**src/rtl/row_sampler_pkg.sv**
```systemverilog
// Shared types for the row sampler: FSM state, RGB pixel layout and marker colour.
package row_sampler_pkg;

  typedef enum logic [1:0] {
    IDLE    = 2'd0,
    CAPTURE = 2'd1,
    DRAIN   = 2'd2
  } state_e;

  typedef struct packed {
    logic [7:0] r;
    logic [7:0] g;
    logic [7:0] b;
  } rgb_t;

  localparam rgb_t MARK_COLOR = '{r: 8'hFF, g: 8'h00, b: 8'h00};

endpackage

```
**src/rtl/row_sampler_buf.sv**
```systemverilog
// Bin-average buffer: simple dual-port RAM with a registered, enable-gated read port.
module row_sampler_buf
  import row_sampler_pkg::*;
#(
  parameter  int unsigned DEPTH = 80,
  localparam int unsigned AW    = $clog2(DEPTH)
) (
  input  logic          clk,
  input  logic          rst_n,
  input  logic          wr_en,
  input  logic [AW-1:0] wr_addr,
  input  rgb_t          wr_data,
  input  logic          rd_en,
  input  logic [AW-1:0] rd_addr,
  output rgb_t          rd_data
);

  rgb_t mem [DEPTH];

  always_ff @(posedge clk) begin
    if (wr_en) mem[wr_addr] <= wr_data;
  end

  // Read register holds its value when not enabled so the stream payload stays stable under stall.
  always_ff @(posedge clk or negedge rst_n) begin
    if (!rst_n)     rd_data <= '0;
    else if (rd_en) rd_data <= mem[rd_addr];
  end

endmodule

```
**src/rtl/row_sampler.sv**
```systemverilog
// Row sampler: 1-cycle video passthrough plus bin averaging of one scan row per frame, drained over valid/ready.
// Define ROW_SAMPLER_MARK_EN to paint passthrough pixels of the scan row red (sampling still uses data_i).
module row_sampler
  import row_sampler_pkg::*;
#(
  parameter  int unsigned H_ACTIVE = 1280,
  parameter  int unsigned V_ACTIVE = 720,
  parameter  int unsigned SCAN_ROW = 360,
  parameter  int unsigned BIN_LOG2 = 4,
  localparam int unsigned NUM_BINS = H_ACTIVE >> BIN_LOG2,
  localparam int unsigned IDX_W    = $clog2(NUM_BINS)
) (
  input  logic             clk,
  input  logic             rst_n,
  input  logic [23:0]      data_i,
  input  logic             vde_i,
  input  logic             hsync_i,
  input  logic             vsync_i,
  output logic [23:0]      data_o,
  output logic             vde_o,
  output logic             hsync_o,
  output logic             vsync_o,
  output logic [23:0]      bin_data_o,
  output logic [IDX_W-1:0] bin_idx_o,
  output logic             bin_valid_o,
  input  logic             bin_ready_i,
  output logic             frame_done_o,
  output logic             overrun_o
);

  localparam int unsigned XW = $clog2(H_ACTIVE + 1);
  localparam int unsigned YW = $clog2(V_ACTIVE + 1);
  localparam int unsigned AW = 8 + BIN_LOG2;
  localparam int unsigned PW = IDX_W + 1;

  state_e           state;
  logic [XW-1:0]    x;
  logic [YW-1:0]    y;
  rgb_t             px;
  logic             vde_rise, vde_fall, vsync_rise;
  logic             in_row, row_start, cap, bin_first, bin_last;
  logic [AW-1:0]    acc_r, acc_g, acc_b;
  logic             wr_en;
  logic [IDX_W-1:0] wr_addr;
  rgb_t             wr_data, rd_data;
  logic [PW-1:0]    ptr;
  logic             load, xfer;

  // The registered control outputs double as the previous-cycle copies for edge detection.
  assign px         = data_i;
  assign vde_rise   = vde_i & ~vde_o;
  assign vde_fall   = ~vde_i & vde_o;
  assign vsync_rise = vsync_i & ~vsync_o;
  assign in_row     = (y == YW'(SCAN_ROW));
  assign row_start  = vde_rise & in_row;
  assign cap        = vde_i & (x < XW'(H_ACTIVE)) &
                      ((state == CAPTURE) | ((state == IDLE) & row_start));
  assign bin_first  = (x[BIN_LOG2-1:0] == '0);
  assign bin_last   = &x[BIN_LOG2-1:0];

  always_ff @(posedge clk or negedge rst_n) begin
    if (!rst_n) begin
      data_o  <= '0;
      vde_o   <= 1'b0;
      hsync_o <= 1'b0;
      vsync_o <= 1'b0;
    end else begin
      vde_o   <= vde_i;
      hsync_o <= hsync_i;
      vsync_o <= vsync_i;
`ifdef ROW_SAMPLER_MARK_EN
      data_o  <= (vde_i && in_row) ? MARK_COLOR : data_i;
`else
      data_o  <= data_i;
`endif
    end
  end

  // Pixel position; both counters saturate so overlong lines/frames cannot alias onto the scan row.
  always_ff @(posedge clk or negedge rst_n) begin
    if (!rst_n) begin
      x <= '0;
      y <= '0;
    end else begin
      if (!vde_i)                      x <= '0;
      else if (x != XW'(H_ACTIVE))     x <= x + 1'b1;
      if (vsync_rise)                  y <= '0;
      else if (vde_fall && y != YW'(V_ACTIVE)) y <= y + 1'b1;
    end
  end

  always_ff @(posedge clk or negedge rst_n) begin
    if (!rst_n) begin
      acc_r   <= '0;
      acc_g   <= '0;
      acc_b   <= '0;
      wr_en   <= 1'b0;
      wr_addr <= '0;
    end else begin
      wr_en <= cap & bin_last;
      if (cap) begin
        if (bin_first) begin
          acc_r <= AW'(px.r);
          acc_g <= AW'(px.g);
          acc_b <= AW'(px.b);
        end else begin
          acc_r <= acc_r + AW'(px.r);
          acc_g <= acc_g + AW'(px.g);
          acc_b <= acc_b + AW'(px.b);
        end
        if (bin_last) wr_addr <= IDX_W'(x >> BIN_LOG2);
      end
    end
  end

  // Completed bin sum is written the cycle after its last pixel.
  assign wr_data = '{r: 8'(acc_r >> BIN_LOG2),
                     g: 8'(acc_g >> BIN_LOG2),
                     b: 8'(acc_b >> BIN_LOG2)};

  // Fetch the next bin whenever the output slot is empty or being consumed this cycle.
  assign xfer = bin_valid_o & bin_ready_i;
  assign load = (state == DRAIN) & (ptr != PW'(NUM_BINS)) & (~bin_valid_o | bin_ready_i);

  row_sampler_buf #(
    .DEPTH (NUM_BINS)
  ) u_buf (
    .clk     (clk),
    .rst_n   (rst_n),
    .wr_en   (wr_en),
    .wr_addr (wr_addr),
    .wr_data (wr_data),
    .rd_en   (load),
    .rd_addr (IDX_W'(ptr)),
    .rd_data (rd_data)
  );

  assign bin_data_o = rd_data;

  always_ff @(posedge clk or negedge rst_n) begin
    if (!rst_n) begin
      state        <= IDLE;
      ptr          <= '0;
      bin_valid_o  <= 1'b0;
      bin_idx_o    <= '0;
      frame_done_o <= 1'b0;
      overrun_o    <= 1'b0;
    end else begin
      frame_done_o <= 1'b0;
      overrun_o    <= 1'b0;
      if (load) begin
        bin_valid_o <= 1'b1;
        bin_idx_o   <= IDX_W'(ptr);
        ptr         <= ptr + 1'b1;
      end else if (xfer) begin
        bin_valid_o <= 1'b0;
      end
      case (state)
        IDLE: begin
          if (row_start) begin
            state <= CAPTURE;
            ptr   <= '0;
          end
        end
        CAPTURE: begin
          if (vde_fall) state <= DRAIN;
        end
        DRAIN: begin
          if (row_start) overrun_o <= 1'b1;
          if (xfer && ptr == PW'(NUM_BINS)) begin
            state        <= IDLE;
            frame_done_o <= 1'b1;
          end
        end
        default: state <= IDLE;
      endcase
    end
  end

endmodule

```
**config.mk**
```make
export PLATFORM = asap7
export DESIGN_NAME = row_sampler
export DESIGN_NICKNAME = d
export VERILOG_FILES = /design/src/rtl/row_sampler_pkg.sv /design/src/rtl/row_sampler_buf.sv /design/src/rtl/row_sampler.sv
export SDC_FILE = /design/constraint.sdc
export NUM_CORES = 2
export LEC_CHECK = 0
export ABC_CLOCK_PERIOD_IN_PS = 1515
export CORE_MARGIN = 1
export CORE_UTILIZATION = 24
export CORNER = WC
export DETAILED_ROUTE_END_ITERATION = 7
export DONT_BUFFER_PORTS = 1
export SLEW_MARGIN = 20
export SYNTH_ARGS = -nofsm -noshare
export SYNTH_HDL_FRONTEND = slang
export SYNTH_HIERARCHICAL = 1
export SYNTH_MINIMUM_KEEP_SIZE = 0
export SYNTH_SLANG_ARGS = --single-unit
```
**constraint.sdc**
```tcl
# times in ps, capacitances in fF
create_clock -name clk -period 1515 [get_ports clk]
set_input_delay 0 -clock clk [delete_from_list [all_inputs] [get_ports clk]]
set_output_delay 0 -clock clk [all_outputs]
set_load 5 [all_outputs]
```
### Word-level counts from Yosys, hierarchy flattened

Memories as Yosys holds them, arrays and structs flattened. A register that Yosys moved wholly into a read port is not among the register bits.
Cells that the tools add are included.
Widths: inputs -> output; s select.

| word-level totals | value |
|---|---|
| memories kept | 1 |
| register bits after elaboration | 112 |
| RAM bits | 1920 |
| input port bits | 30 |
| output and inout port bits | 61 |
| word-level logic and storage cells | 85 |

| cells by class | value |
|---|---|
| $add $sub $neg | 6 |
| bitwise gates (word level) | 17 |
| reductions and logical operators | 10 |
| $lt $le $gt $ge | 1 |
| equality and inequality tests | 11 |
| muxes and demuxes | 22 |

Memory list:

| memory | depth | width | rd ports | clocked after Yosys merged registers in | wr ports | RTL line | text |
|---|---|---|---|---|---|---|---|
| u_buf.mem | 80 | 24 | 1 | 1 | 1 | row_sampler_buf.sv:18 | `rgb_t mem [DEPTH];` |

Operators with widths:

| kind | count |
|---|---|
| $add 12x8->12 | 3 |
| $mux 12 | 3 |
| $mux 8 | 3 |
| $mux 11 | 2 |
| $mux 10 | 2 |
| $add 11x1->11 const B | 1 |
| $and 1x1->1 | 11 |
| $lt 11x11->1 const B | 1 |
| $ne 11x11->1 const B | 1 |
| $add 10x1->10 const B | 1 |
| $eq 10x9->1 const B | 1 |
| $ne 10x10->1 const B | 1 |
| $add 8x1->8 const B | 1 |
| $eq 8x7->1 const B | 1 |
| $mux 1 | 8 |
| $ne 8x7->1 const B | 1 |
| $mux 2 | 3 |
| $pmux 2 s3 | 1 |
| $reduce_and 5->1 | 1 |
| $logic_not 4->1 | 1 |
| $ne 2x1->1 const B | 2 |
| $ne 2x2->1 const B | 2 |
| $not 1->1 | 4 |
| $reduce_and 4->1 | 1 |
| 8 further kinds | 11 |

### Depth between registers and ports, before layout

| logic depth | value |
|---|---|
| depth after elaboration | 7 |
| depth in mapped cells | 13 |
| mapped depth without buffers | 11 |

### By module

Netlist, hierarchy kept.

Modules (own cells, without submodules):

| module | sequential area each (um2) | instances | cells each | area each (um2) |
|---|---|---|---|---|
| row_sampler_buf | 568.970 | 1 | 10257 | 1298.057 |
| row_sampler | 42.457 | 1 | 710 | 96.170 |

### Least setup slack after synthesis

OpenSTA, ideal clock, no wires.

| timing path | value |
|---|---|
| path kind | register -> register |
| from | register ptr[0] |
| to | register, netlist name u_buf/rd_data[17] |
| slack | 923.9 ps |
| clock period less this slack | 591.1 ps |
| setup time | 37.1 ps |
| buffers on the path | 6 |
| arrival | 554.1 ps |
| cell stages (with the launch flop) | 13 |
| path through | DFFASRHQNx1 INVx1 BUFx6f INVx3 BUFx6f BUFx3 BUFx3 BUFx3 BUFx2 OA211x2 OR3x1 AO32x1 AOI21x1 |

| between the ends | value |
|---|---|
| cells in the longest elaborated chain, start to end | 3 |

Ends and longest elaborated chain:

| what | RTL line | text |
|---|---|---|
| from (decl) | row_sampler.sv:46 | `logic [PW-1:0] ptr;` |
| from (signal assigned) | row_sampler.sv:154 | `ptr <= ptr + 1'b1;` |
| $ne 8x7->1 | row_sampler.sv:123 | `assign load = (state == DRAIN) & (ptr != PW'(NUM_BINS)) & (~bin_valid_o \| bin_ready_i);` |
| $and 1x1->1 (2 in series) | row_sampler.sv:123 |  |

Parallel ways exist; a longest one is shown, timed or not.
A chain may end at the register's enable or synchronous reset.

### Final worst setup path

| timing path | value |
|---|---|
| from | register ptr[1] |
| to | register, netlist name u_buf/rd_data[4] |

| between the ends | value |
|---|---|
| cells in the longest elaborated chain, start to end | 3 |

Ends and longest elaborated chain:

| what | RTL line |
|---|---|
| $ne 8x7->1 | row_sampler.sv:123 |
| $and 1x1->1 (2 in series) | row_sampler.sv:123 |

Parallel ways exist; a longest one is shown, timed or not.

==> run_results.csv <==
group,metric,value,unit
global_routing,grt_overflow,0,
cts,cts_buffer_depth,3,
sta,relSlewSlack,17.4,%
final_layout,stdcell_area,0.00146,sq mm
routing,routed_wirelength,36700,microns
floorplan,ios,91,
final_layout,fillers,24000,
synthesis,synth_area,0.00139,sq mm
critical_path,worst_path_most_repeated_cell,"OA211x2",
final_layout,register_area,611,sq um
critical_path,worstPathCellList,"INVx4 -> BUFx5 -> BUFx3 -> BUFx6f -> OR2x2 -> OA211x2 -> AOI211x1 -> OA211x2 -> OR5x1 -> OA211x2",
synthesis,ys_ff_latch,2056,
cts,cts_root_buffer,"BUFx16f",
floorplan,die_h,78.2,microns
cts,cts_tree,"done",
cts,clock-sinks,2056,
critical_path,crit_path_max_fanout,95,
floorplan,die_area,0.00612,sq mm
placement,gp_congestion,0.564,
synthesis,netlist-cell-type-count,45,
sta,fin_skew,19.7,ps
floorplan,initial_core_util,24.1,%
pwr,ir_drop,1.90,mV
placement,place_area,0.00137,sq mm
routing,drc_errors,0,
sta,final.period_utilization,67.6,%
sta,worst_pin_slew,264,ps
pwr,pwr-share-comb,34.3,%
final_layout,antenna_cells,0,
critical_path,endpoint_kind,"register",
global_routing,grt_first_pass_wirelength,51900,microns
synthesis,ys.flop_type,"DFFHQNx1",
min_path,hp-class,"primary input to async pin",
cts,cts_setup_buffers,0,
sta,rsz0062_at_grt,"no",
critical_path,crit_required,1647,ps
synthesis,avgSynthCellArea,0.127,sq um
pwr,power.switching,1230,uW
cts,clk_pin_slew,22,ps
routing,drtIter0Drc,2527,
routing,wl_m3,17500,microns
critical_path,worst_path_max_delay_cell,"BUFx5",
cts,clock_latency,155,ps
placement,io_buffers,0,
routing,wl_m4,3500,microns
synthesis,synth_warnings,33,
synthesis,synthArstFlopShare,6.61,%
pwr,sw_frac_of_total,32.6,%
pwr,p_leak,18.1,uW
pwr,p_seq_share,34.0,%
floorplan,die_x,78.2,microns
placement,dp_hpwl,22000,microns
global_routing,grt_pass1_vias,80200,
routing,avgViaCountPerCell,8.09,
routing,detail-route-antenna-nets,0,
sta,setup_tns,0,ps
final_layout,multi_input_area,669,sq um
critical_path,worst_setup_path_start_kind,"register",
critical_path,cpPeakStageDelay,140,ps
global_routing,grtUsageTotal,6.86,%
floorplan,coreArea,0.00578,sq mm
floorplan,rows,281,
synthesis,yosysSeqAreaShare,43.9,%
pwr,p_per_area,2580,mW/mm^2
final_layout,fin_nets,10700,
routing,num_vias,95200,
pwr,intPower,2520,uW
routing,wl_m2,15200,microns
final_layout,drive_gt1_share,20.1,%
cts,cts_made_buffers,113,
run,max-cap-violations,0,
routing,wl_per_cell,3.11,microns
sta,finalHoldViolCount,0,
critical_path,worstSetupPathType,"register to register",
global_routing,grt_max_degree,130,
final_layout,syn2layout_area_growth,5.04,%
sta,finalSetupViolCount,0,
pwr,power_frac_clock,31.7,%
sta,max_freq,977,MHz
status,outcome,"finished, final reports clean",
critical_path,crit_arrival,1156,ps
routing,dr.pass1.iters,6,
sta,post-route-min-period,1024,ps
synthesis,synth_cells,11000,
cts,ctsHtreeMaxLevel,3,
sta,drv_slew,0,
==> final cells by class <==
cell class / count / area share (%)
multi-input combinational: 7097 / 45.7
sequential: 2056 / 41.7
clock buffer: 184 / 4.28
timing repair buffer: 519 / 3.30
inverter: 767 / 2.39
tap: 986 / 1.96
tie: 136 / 0.406
clock inverter: 26 / 0.260
==> kinds of logic after synthesis <==
logic type	count (synthesis)	synth area share [%]
and+or+nand+nor	3634	23.0
AOI/OAI and AO/OA	3436	24.6
DFF	2056	43.9
buffers and inverters	1812	8.18
adders and majority gates	16	0.166
xor gates and xnor gates	11	0.128
other	2	0.00627
==> state kept, by name, summed over array words and instances, names as in the netlist, 2 cells and up <==
signal,count
wr_addr,7
acc_r,12
y,10
state,2
acc_b,12
data_o,24
u_buf/rd_data,24
x,11
ptr,8
bin_idx_o,7
u_buf/mem,1920
acc_g,12
==> worst max-delay path: cells and delay by family (launching register included) <==
family          cells  cell delay [ps]
compound gates      4              184
buf+inv             4              483
flops               1              114
simple gates        2              140
==> path summary, 6_finish.rpt <==
kind                              start          endpoint  slack [ps]  depth (start not counted)
max                              ptr[1]  u_buf/rd_data[4]         491                         10
min                               rst_n        data_o[13]          22                          8
max reg2reg                      ptr[1]  u_buf/rd_data[4]         491                         10
min reg2reg                bin_idx_o[4]      bin_idx_o[4]         103                          2
max in group asynchronous         rst_n  u_buf/rd_data[6]        1322                          9
min in group clk             data_i[13]         acc_g[11]          31                          6
==> metrics by stage <==
stage | cells | hold WS (ps) | total power, uW | utilization (%) | setup WS [ps]
2_1_floorplan | 11100 | -28.2 | 2370 | - | 924
3_3_place_gp | 11200 | -23.8 | 2580 | 23.6 | 541
3_5_place_dp | 11200 | -24.6 | 2580 | 23.7 | 542
4_1_cts | 11700 | 1.16 | 3760 | 25.2 | 524
5_1_grt | 11800 | 14.4 | 3860 | 25.4 | 490
6_report | 11800 | 22.1 | 3770 | 25.4 | 491
==> cell usage in the layout (no fill, tap or decap), drive strengths merged, types with 5 or more instances in the layout <==
cell,n
CKINVDC,5
NOR2,1945
BUF,703
AO33,19
AND2,306
AO21,2243
AND3,122
OR5,26
AO221,25
AOI22,8
AO32,14
AO22,19
TIEHI,136
AND4,20
NAND2,754
AOI211,97
DFFHQN,1920
OAI22,11
OA211,769
OR3,185
OA31,5
MAJ,13
INV,788
OAI21,53
OA21,84
AOI21,55
OR2,168
OA33,28
OR4,99
DFFASRHQN,136
XNOR2,8
==> per-layer routing <==
layer,share of wire (%),global-route usage [%]
M2,42,17.0
M4,9.5,1.61
M7,0,0
M6,0.046,0
M3,48,14.0
M5,1.1,0.618
==> timing repair <==
item | CTS | global route
hold buffers | 275 | 1
endpoints found under the hold margin | 235 | 36
setup endpoints to repair | 0 | 0
==> synthesized netlist by cell type (122+ instances only) <==
cell / n / share of area, %
BUFx2: 920 / 4.8
DFFASRHQNx1: 136 / 3.7
OR2x2: 168 / 1.1
DFFHQNx1: 1920 / 40
AO21x1: 2243 / 14
NAND2x1: 754 / 4.7
NOR2x1: 1945 / 12
OR3x1: 185 / 1.2
OA211x2: 769 / 6.4
AND3x1: 122 / 0.77
INVx1: 762 / 2.4
AND2x2: 306 / 1.9
==> power groups by stage <==
| stage | Sequential (uW) | Combinational (uW) | Clock, uW |
|---|---|---|---|
| global route | 1280 | 1330 | 1240 |
| floorplan | 1320 | 1050 | 0 |
| finish | 1280 | 1290 | 1200 |
| CTS | 1280 | 1270 | 1200 |
| detailed placement | 1320 | 1260 | 0 |
| global placement | 1320 | 1250 | 0 |
(Power assumes the default switching activity.)
